[src/rtl/blink_monitor_pkg.sv]
// rtl/blink_monitor_pkg.sv - shared FSM state type and default parameters for blink_monitor
package blink_monitor_pkg;

  typedef enum logic [1:0] {
    IDLE      = 2'd0,
    MEAS_HIGH = 2'd1,
    MEAS_LOW  = 2'd2
  } state_t;

  localparam int DEF_CNT_W         = 24;
  localparam int DEF_SYNC_STAGES   = 2;
  localparam int DEF_TIMEOUT       = 2**24 - 1;
  localparam int DEF_FILTER_CYCLES = 4;

endpackage

[src/rtl/blink_sync_edge.sv]
// rtl/blink_sync_edge.sv - input synchronizer, optional glitch filter, registered level and edge pulses
// Glitch filter enabled by defining BLINK_MONITOR_GLITCH_FILTER_EN.
module blink_sync_edge
  import blink_monitor_pkg::*;
#(
  parameter int SYNC_STAGES   = DEF_SYNC_STAGES,
  parameter int FILTER_CYCLES = DEF_FILTER_CYCLES
) (
  input  logic CLK,
  input  logic RST,
  input  logic led_in,
  output logic level,
  output logic rise,
  output logic fall
);

  if (SYNC_STAGES < 2 || FILTER_CYCLES < 1) begin : g_bad_params
    $error("blink_sync_edge: SYNC_STAGES must be >= 2 and FILTER_CYCLES >= 1");
  end

  logic [SYNC_STAGES-1:0] sync_q;
  logic                   level_q;
  logic                   level_d;

  always_ff @(posedge CLK or posedge RST) begin
    if (RST) sync_q <= '0;
    else     sync_q <= {sync_q[SYNC_STAGES-2:0], led_in};
  end

`ifdef BLINK_MONITOR_GLITCH_FILTER_EN
  localparam int FW = $clog2(FILTER_CYCLES + 1);
  logic [FW-1:0] stable_cnt;

  // Counts consecutive samples disagreeing with the accepted level; any agreeing sample restarts it.
  always_ff @(posedge CLK or posedge RST) begin
    if (RST) begin
      level_q    <= 1'b0;
      stable_cnt <= '0;
    end else if (sync_q[SYNC_STAGES-1] == level_q) begin
      stable_cnt <= '0;
    end else if (stable_cnt == FW'(FILTER_CYCLES - 1)) begin
      level_q    <= sync_q[SYNC_STAGES-1];
      stable_cnt <= '0;
    end else begin
      stable_cnt <= stable_cnt + 1'b1;
    end
  end
`else
  assign level_q = sync_q[SYNC_STAGES-1];
`endif

  always_ff @(posedge CLK or posedge RST) begin
    if (RST) level_d <= 1'b0;
    else     level_d <= level_q;
  end

  assign level = level_q;
  assign rise  = level_q & ~level_d;
  assign fall  = ~level_q & level_d;

endmodule

[src/rtl/blink_monitor.sv]
// rtl/blink_monitor.sv - measures high/low durations of a blinking input and streams {high, low} records
// Optional glitch filter in blink_sync_edge selected by BLINK_MONITOR_GLITCH_FILTER_EN.
module blink_monitor
  import blink_monitor_pkg::*;
#(
  parameter int CNT_W         = DEF_CNT_W,
  parameter int SYNC_STAGES   = DEF_SYNC_STAGES,
  parameter int TIMEOUT       = DEF_TIMEOUT,
  parameter int FILTER_CYCLES = DEF_FILTER_CYCLES
) (
  input  logic             CLK,
  input  logic             RST,
  input  logic             led_in,
  output logic             level,
  output logic             meas_valid,
  input  logic             meas_ready,
  output logic [CNT_W-1:0] meas_high,
  output logic [CNT_W-1:0] meas_low,
  output logic             sat,
  output logic             overrun,
  output logic             stuck
);

  if (TIMEOUT < 1 || TIMEOUT > (2**CNT_W) - 1) begin : g_bad_timeout
    $error("blink_monitor: TIMEOUT must lie in 1 .. 2**CNT_W-1");
  end

  localparam logic [CNT_W-1:0] CNT_MAX   = '1;
  localparam logic [CNT_W-1:0] TIMEOUT_V = CNT_W'(TIMEOUT);

  state_t           state;
  logic             rise, fall, edge_seen;
  logic [CNT_W-1:0] cnt;
  logic [CNT_W-1:0] high_hold;
  logic             high_sat;
  logic             cnt_sat;
  logic             emit, blocked, xfer;

  blink_sync_edge #(
    .SYNC_STAGES  (SYNC_STAGES),
    .FILTER_CYCLES(FILTER_CYCLES)
  ) u_sync_edge (
    .CLK   (CLK),
    .RST   (RST),
    .led_in(led_in),
    .level (level),
    .rise  (rise),
    .fall  (fall)
  );

  assign edge_seen = rise | fall;
  assign cnt_sat   = (cnt == CNT_MAX);
  assign emit      = (state == MEAS_LOW) && rise;
  assign blocked   = meas_valid && !meas_ready;
  assign xfer      = meas_valid && meas_ready;

  // During an edge cycle cnt holds the full length of the interval that just ended.
  always_ff @(posedge CLK or posedge RST) begin
    if (RST) begin
      state      <= IDLE;
      cnt        <= '0;
      high_hold  <= '0;
      high_sat   <= 1'b0;
      meas_valid <= 1'b0;
      meas_high  <= '0;
      meas_low   <= '0;
      sat        <= 1'b0;
      overrun    <= 1'b0;
      stuck      <= 1'b0;
    end else begin
      if (edge_seen)     cnt <= CNT_W'(1);
      else if (!cnt_sat) cnt <= cnt + 1'b1;

      if (edge_seen)              stuck <= 1'b0;
      else if (cnt == TIMEOUT_V)  stuck <= 1'b1;

      case (state)
        IDLE:      if (rise) state <= MEAS_HIGH;
        MEAS_HIGH: if (fall) begin
          state     <= MEAS_LOW;
          high_hold <= cnt;
          high_sat  <= cnt_sat;
        end
        MEAS_LOW:  if (rise) state <= MEAS_HIGH;
        default:   state <= IDLE;
      endcase

      if (emit && !blocked) begin
        meas_valid <= 1'b1;
        meas_high  <= high_hold;
        meas_low   <= cnt;
        sat        <= high_sat | cnt_sat;
      end else if (xfer) begin
        meas_valid <= 1'b0;
      end

      if (emit && blocked) overrun <= 1'b1;
      else if (xfer)       overrun <= 1'b0;
    end
  end

endmodule

[config.mk]
export PLATFORM = asap7
export DESIGN_NAME = blink_monitor
export DESIGN_NICKNAME = d
export VERILOG_FILES = /design/src/rtl/blink_monitor_pkg.sv /design/src/rtl/blink_sync_edge.sv /design/src/rtl/blink_monitor.sv
export SDC_FILE = /design/constraint.sdc
export NUM_CORES = 1
export LEC_CHECK = 0
export BUFFER_PORTS_ARGS = -buffer_cell BUFx2_ASAP7_75t_R
export CAP_MARGIN = 10
export CORE_ASPECT_RATIO = 1.2
export CORE_MARGIN = 1.5
export CORE_UTILIZATION = 45
export CORNER = TC
export CTS_BUF_LIST = BUFx8_ASAP7_75t_R
export CTS_CLUSTER_SIZE = 8
export DETAILED_ROUTE_END_ITERATION = 16
export PLACE_DENSITY_LB_ADDON = 0.12
export SYNTH_ARGS = -nofsm -noshare
export SYNTH_HDL_FRONTEND = slang
export SYNTH_SLANG_ARGS = --single-unit
[constraint.sdc]
# times in ps, capacitances in fF
create_clock -name CLK -period 790 [get_ports CLK]
set_input_delay 39.5 -clock CLK [delete_from_list [all_inputs] [get_ports CLK]]
set_output_delay 39.5 -clock CLK [all_outputs]
set_load 5 [all_outputs]
Yosys cells after proc, flatten, opt, wreduce, memory -nomap -nowiden
Index checks and enable logic that the tools add are counted.
{"block": "classes", "n_addsub": 1, "eq_ne": 6, "n_mux": 10, "bitwise": 6, "n_reduce_logical": 14}
{"operator": "24-bit two-way mux", "count": 2}
{"operator": "24-bit by 1-bit adder with 24-bit output, second input constant", "count": 1}
{"operator": "24-bit equality test, second input constant", "count": 1}
{"operator": "2-bit nonzero test", "count": 3}
{"operator": "1-bit logical AND", "count": 5}
{"operator": "1-bit two-way mux", "count": 5}
{"operator": "2-bit two-way mux", "count": 2}
{"operator": "2-bit != test, second input constant", "count": 2}
{"operator": "2-bit one-hot mux with 2 select lines", "count": 1}
{"operator": "2-bit AND reduction", "count": 2}
{"operator": "1-bit bitwise AND", "count": 2}
{"operator": "2-bit by 1-bit equality test with 1-bit output, second input constant", "count": 1}
{"operator": "2-bit equality test, second input constant", "count": 1}
{"operator": "1-bit logical NOT", "count": 2}
{"operator": "2-bit logical NOT", "count": 1}
{"operator": "2-bit by 1-bit != test with 1-bit output, second input constant", "count": 1}
{"operator": "1-bit NOT", "count": 2}
{"operator": "1-bit OR", "count": 2}
{"operator": "2-bit OR reduction", "count": 1}
{"block": "totals", "regBits": 106, "in_bits": 4, "output_inout_bits": 53, "wordCells": 49}

Longest topological paths before layout
Gate-level depths: netlist of run 1.
{"block": "depth", "word_depth": 5, "mapped_depth": 7, "ltp_nobuf": 4}

By module
Synthesis of run 1 repeated with hierarchy kept, for this count alone.
{"block": "unflattened", "hier_cells": 456, "area_unflattened_um2": 71.690}
{"module": "blink_monitor", "n_inst": 1, "cells_per_inst": 447, "area_per_inst_um2": 70.101, "seq_area_each_um2": 39.045}
{"module": "blink_sync_edge", "n_inst": 1, "cells_per_inst": 9, "area_per_inst_um2": 1.589, "seq_area_each_um2": 1.137}

Worst setup path before layout of run 1
No wires, ideal clock.
{"block": "synth_path", "kind": "flip-flop to flip-flop", "start": "register cnt[1]", "end": "register cnt[19]", "setup_time_ps": 20.5, "t_arrival_ps": 263.5, "required_time_ps": 769.5, "slack_ps": 506.0, "stages_incl_launch_ff": 7, "n_path_buf": 2, "synth_period_minus_slack_ps": 284.0, "cell_sequence": "DFFASRHQNx1 > OR5x1 > BUFx6f > OR3x1 > NOR3x1 > BUFx6f > AO221x2"}
{"block": "synth_between", "elab_chain_cells": 3, "elab_cells_between_ends": 5, "classes_between": "add/sub: 1; eq/ne: 2; mux: 2"}
{"item": "from (decl)", "line": "blink_monitor.sv:33", "rtl": "logic [CNT_W-1:0] cnt;"}
{"item": "from (signal assigned)", "line": "blink_monitor.sv:72", "rtl": "else if (!cnt_sat) cnt <= cnt + 1'b1;"}
{"item": "24-bit by 1-bit adder with 24-bit output", "line": "blink_monitor.sv:72"}
{"item": "24-bit two-way mux", "line": "blink_monitor.sv:72"}
{"item": "24-bit two-way mux", "line": "blink_monitor.sv:71", "rtl": "if (edge_seen) cnt <= CNT_W'(1);"}
Several ways; a longest one is shown, not always the timed one. The select of a mux whose other input is x is not followed.
A chain may end at the register's enable or synchronous reset.

Worst setup path after layout of run 1
{"block": "layout_path", "start": "register cnt[0]", "end": "register cnt[19]"}
Same word-level chain as after synthesis.

==> metrics, run 1 <==
status=finished clean; I/O Buffers=56; Root Driver=BUFx8; Max clock buf depth=2; Synth Cell Area=70.71 um^2; die area=roughly 240 um^2; synthesized flop and latch total=106; total track usage=about 6.2%; Worst Skew=3.748 ps; Startpoint Class=flip-flop; die height=around 17 um; initial DRC count=~120; Yosys top cell area share=56.82%; setup bufs post-CTS=0; # resized after CTS=0; Period minus WS final=371.9 ps; Skew-Pair Late Insertion Delay=56 ps; most frequent cells in the layout=DFFASRHQNx1, TIEHIx1, OA21x2; vias per cell=between 6 and 7; Area contributors post-synth=DFFASRHQNx1, OA21x2, NAND2x1; hold path start=meas_ready; DP HPWL=816 um; H-tree depth=3; Pwr per Cell Area=7215 nW/um^2; P_leak=53.86 nW; Post-CTS Hold Fix Bufs=3; Placement Setup Slack=419.3 ps; RSZ-0062 raised after global routing=no; Routed WL per cell=between 1.5 and 2 um; fin crit share=47.07%; final setup margin=418.1 ps; final wirelength=1201 um; fmax=2689 MHz; largest net degree at the start of global routing=62; Clock Pin Slew Worst Setup and Hold Paths=between 15 and 20 ps; peak supply drop=1.409 mV; sequential cell area fraction in the yosys report=between 50 and 60%; synthesized area per cell=0.1596 um^2; critical path class=reg -> reg; TNS Setup=0 ps; worst rel slew slack=34.85%; # clock sinks=106; Via Count=4245; Starting Density=45.97%; DRC Markers=0; final hold viol count=0; Core ar.=153.8 um^2; number of global-route vias before repair=~4000; global-route wire length before repair=1972 um; CP arrival=408 ps; area grow syn2layout=17.11%; post-route ant nets=0; gr ovfl total=0; Synth area leader=DFFASRHQNx1; share of layout cells above drive strength 1=32.78%; Die X=14.44 um; # nets final=601; # Max-Cap Violations=0; Synthesis Warnings=1; class of the worst hold path=in -> reg; DRT Pass-1 Iters=2; crit path max fanout=20; num rows=50; crit path launch=cnt[0]; reg-to-reg startpoint=cnt[0]; Cells after Synth=between 400 and 500; max-slew violation count=0; WP data required=826 ps; Ant. Diodes=0; Final Hold Slack=9.194 ps; Crit. End Element=flip-flop; # setup viols final=0; total CTS buffers=9; clock tree from TritonCTS=done; I/O Pins=57; Slew @ Worst Pin=208.5 ps; Cell variety after synth=30; Final GP Congestion=0.5358; FILL cells=804
-- stage by stage --
| step | std cells | util, % | power [mW] | area, um^2 |
|---|---|---|---|---|
| after floorplan | 548 | - | 0.4520 | 75.31 |
| final | 701 | 53.84 | 0.5975 | 82.81 |
| after CTS | 701 | 53.84 | 0.6039 | 82.81 |
| after global routing | 701 | 53.84 | 0.6203 | 82.81 |
| after global placement | 683 | 52.38 | 0.5069 | 80.57 |
| after detailed placement | 683 | 52.38 | 0.5092 | 80.57 |
-- where the power goes --
| group | total [mW] | internal [mW] | leakage, nW | switching (mW) |
|---|---|---|---|---|
| Combinational | 0.243 | 0.101 | 33.4 | 0.142 |
| Sequential | 0.259 | 0.228 | 17.8 | 0.0316 |
| Clock | 0.0949 | 0.0447 | 2.62 | 0.0502 |
-- area by class of cell --
type	instances	area, um^2	area share, %
clock buffers	10	1.750	2.113
well taps	100	2.916	3.521
flip-flops and latches	106	40.18	48.52
inverters	61	2.712	3.275
clock inverters	5	0.2770	0.3345
repair buffers	63	4.651	5.616
tie cells	106	4.636	5.599
multi-input cells	250	25.69	31.02
-- worst max-delay path, cell delays in order (launching register included) --
cell and delay [ps]:
DFFASRHQNx1 85, OR5x1 85, OR3x1 47, NOR3x1 70
AO221x2 63
-- metal layers --
layer / GRT usage [%] / vias to the layer above / wire (um)
M7: 0 / - / 0
M6: 0 / 0 / 0
M5: 2.358 / 0 / 39
M4: 1.975 / 44 / 77
M3: 12.69 / 173 / 609
M2: 13.62 / 2405 / 474
M1: - / 1623 / -
-- sequential cells by signal (all words and copies together), names as in the netlist, 2 cells and up --
register and cells:
cnt 24, high_hold 24, meas_high 24, meas_low 24, state 2, u_sync_edge.sync_q 2
-- Yosys cell counts --
cell	instances
AND2x2	25
AND3x1	3
AND4x1	1
AND5x1	2
AO21x1	8
AO221x2	1
AO22x1	2
AOI211x1	2
AOI21x1	23
BUFx2	17
BUFx3	5
BUFx6f	3
DFFASRHQNx1	106
INVx1	60
INVx2	1
NAND2x1	53
NOR2x1	5
NOR3x1	3
OA211x2	2
OA21x2	70
OA221x2	1
OA22x2	1
OAI21x1	6
OR2x2	7
OR3x1	12
OR4x1	9
OR5x1	2
TIEHIx1	1
XNOR2x2	2
XOR2x2	10
-- worst paths after layout --
| kind | to | slack [ps] | cells past startpoint |
|---|---|---|---|
| worst max-delay path | cnt[19] | 418 | 4 |
| worst min-delay path | overrun | 9 | 3 |
| worst max register to register | cnt[19] | 418 | 4 |
| worst min register to register | u_sync_edge.sync_q[1] | 47 | 1 |
| max in group asynchronous | meas_low[18] | 626 | 3 |
| min in group asynchronous | meas_high[6] | 12 | 2 |
-- kinds of logic (layout without fill, tap and decap cells) --
family          Yosys count  in the layout  synth area share (%)
simple gates            122            122                 15.77
compound gates          116            116                 17.84
flops                   106            106                 56.82
buf+inv                  86            139                 6.784
xor+xnor                 12             12                 2.722
other cells               1            106               0.06186
Power figures use the tool's default switching activity.
==> run 2: changes to the inputs <==
clock period = 360 ps   (was 790 ps; I/O delays follow)
==> run 2 against run 1 <==
Compared with the run above: via count is 2.6% higher; non-clock buffer count grew 12; clock skew hardly changed; register-to-register slack got worse by 370 ps; power rose by 120%; clock power grew 130%; flip-flop and latch count is the same; utilization up 0.89 points; largest cell class unchanged; sequential share of layout area decreased by 0.79 points; combinational power up 120%; highest routed layer unchanged; hold slack worse by 5.9 ps.
==> metrics, run 2 (synthesized netlist as in run 1, its figures left out) <==
area of the multi-input gates=25.69 um^2 (unchanged); H-tree depth=3 (unchanged); most frequent cells in the layout=DFFASRHQNx1, TIEHIx1, OA21x2 (unchanged); # nets final=613 (was 601); final hold viol count=0 (unchanged); M3 WL=639 um (was 609 um); max-slew violation count=0 (unchanged); initial DRC count=125 (was 116); DRC Markers=0 (unchanged); I/O Pins=57 (unchanged); Clock Pin Slew Worst Setup and Hold Paths=18 ps (about the same); top layer in use=M5 (unchanged); peak supply drop=3.782 mV (was 1.409 mV); class of the worst hold path=in -> reg (unchanged); Crit. End Element=flip-flop (unchanged); gr ovfl total=0 (unchanged); r2r setup slk=50 ps (was 418 ps); total track usage=6.457% (was 6.249%); vias per cell=6.107 (was 6.056); worst rel slew slack=44.89% (was 34.85%); share of layout cells above drive strength 1=34.09% (was 32.78%); Slew @ Worst Pin=176.4 ps (was 208.5 ps); Gate power share=40.6% (was 40.7%); Startpoint Class=flip-flop (unchanged); Finished Layout Cells=713 (was 701); Max clock buf depth=2 (unchanged); Pwr per Cell Area=15770 nW/um^2 (was 7215 nW/um^2); area grow syn2layout=19.05% (was 17.11%); # setup viols final=0 (unchanged); final setup margin=50.45 ps (was 418.1 ps); fmax=3230 MHz (was 2689 MHz); Routed WL per cell=1.734 um (was 1.713 um); die height=16.73 um (unchanged); number of global-route vias before repair=4158 (was 3986); DRT Pass-1 Iters=3 (was 2); WL M4=62 um (was 77 um); Skew-Pair Late Insertion Delay=56 ps (about the same); final wirelength=1236 um (was 1201 um); critical path class=reg -> reg (unchanged); crit path cell chain=OR5x1, OR3x1, NOR3x1, BUFx3, OA21x2 (was OR5x1, OR3x1, NOR3x1, AO221x2); die area=241.7 um^2 (unchanged); Ant. Diodes=0 (unchanged); DRT M2 WL=497 um (was 474 um); Starting Density=45.97% (unchanged); register share of total power=42.8% (was 43.4%); Final GP Congestion=0.5336 (was 0.5358); # clock sinks=106 (unchanged); delay of the slowest critical-path stage=79 ps (was 85 ps); status=finished clean (unchanged); fin crit share=85.99% (was 47.07%); Largest delay share family, worst path=simple AND/OR/NAND/NOR gates (unchanged); Placed Instances=692 (was 683); I/O Buffers=56 (unchanged); TNS Setup=0 ps (unchanged); Worst Skew=3.791 ps (was 3.748 ps); P_leak=56.49 nW (was 53.86 nW); WP data required=397 ps (was 826 ps); Core ar.=153.8 um^2 (unchanged); num rows=50 (unchanged); Via Count=4354 (was 4245); # Max-Cap Violations=0 (unchanged); CP arrival=346 ps (was 408 ps); global-route wire length before repair=2046 um (was 1972 um); crit path max fanout=17 (was 20); switching portion of total power=37.38% (was 37.45%); power consumption=1.327 mW (was 597.5 uW); Root Driver=BUFx8 (unchanged); Register Area=40.18 um^2 (unchanged); Placement Setup Slack=55.03 ps (was 419.3 ps); largest net degree at the start of global routing=57 (was 62); Period minus WS final=309.6 ps (was 371.9 ps); Int Pwr=831.1 uW (was 373.7 uW); WP buf/inv=1 (was 0); Clk network pwr share=16.6% (was 15.9%); DP HPWL=850.2 um (was 816 um); total CTS buffers=9 (unchanged); setup bufs post-CTS=0 (unchanged); RSZ-0062 raised after global routing=no (unchanged); Die X=14.44 um (unchanged); post-route ant nets=0 (unchanged); Switch Pwr=496.1 uW (was 223.8 uW); FILL cells=834 (was 804); clock tree from TritonCTS=done (unchanged); Critical-path top delay cell=DFFASRHQNx1 (unchanged)
==> run 2: changes by cell type in the layout (fill, tap and decap cells not counted), sizes merged <==
cell,delta
INV,-1
BUF,+13
==> run 2: metal layers <==
layer | vias up | global-route usage [%]
M3 | 147 | 13.44
M4 | 47 | 1.635
M1 | 1647 | -
M6 | 0 | 0
M2 | 2513 | 14.18
M7 | - | 0
M5 | 0 | 2.291
==> run 2: layout make-up <==
class	count	share of cell area [%]
clock inverter	4	0.2771
inverter	61	3.221
sequential	106	47.73
tap	100	3.464
clock buffer	11	2.286
tie	106	5.507
multi-input combinational	250	30.52
timing repair buffer	75	6.997
==> run 2: worst reg2reg max path, stage delays in order, from the launching register on <==
cell,delay [ps]
DFFASRHQNx1,79
OR5x1,68
OR3x1,49
NOR3x1,26
BUFx3,39
OA21x2,31
==> run 2: through the flow <==
step | utilization, % | area (um^2) | hold slack, ps
5_1_grt | 54.73 | 84.18 | 0.6765
3_5_place_dp | 53.04 | 81.59 | 23.50
3_3_place_gp | 53.04 | 81.59 | 23.60
6_report | 54.73 | 84.18 | 3.248
2_1_floorplan | - | 75.31 | 7.624
4_1_cts | 54.73 | 84.18 | 0.5105
==> run 2: what timing repair did <==
item	CTS	global route
hold endpoints to repair	23	0
hold buffers	6	0
gates resized for setup	0	0
==> run 2: final timing paths <==
check,end,depth (start not counted),from
setup / recovery,cnt[7],5,cnt[10]
hold / removal,overrun,4,meas_ready
setup reg to reg,cnt[7],5,cnt[10]
hold reg to reg,u_sync_edge.sync_q[1],1,u_sync_edge.sync_q[0]
max in group asynchronous,cnt[20],4,RST
min in group asynchronous,meas_high[9],3,RST
==> run 2: power groups by stage <==
stage	combinational [mW]	clock, mW	sequential (mW)
3_5_place_dp	0.543	0	0.578
2_1_floorplan	0.420	0	0.571
3_3_place_gp	0.540	0	0.576
6_report	0.539	0.220	0.568
5_1_grt	0.567	0.233	0.576
4_1_cts	0.547	0.223	0.569
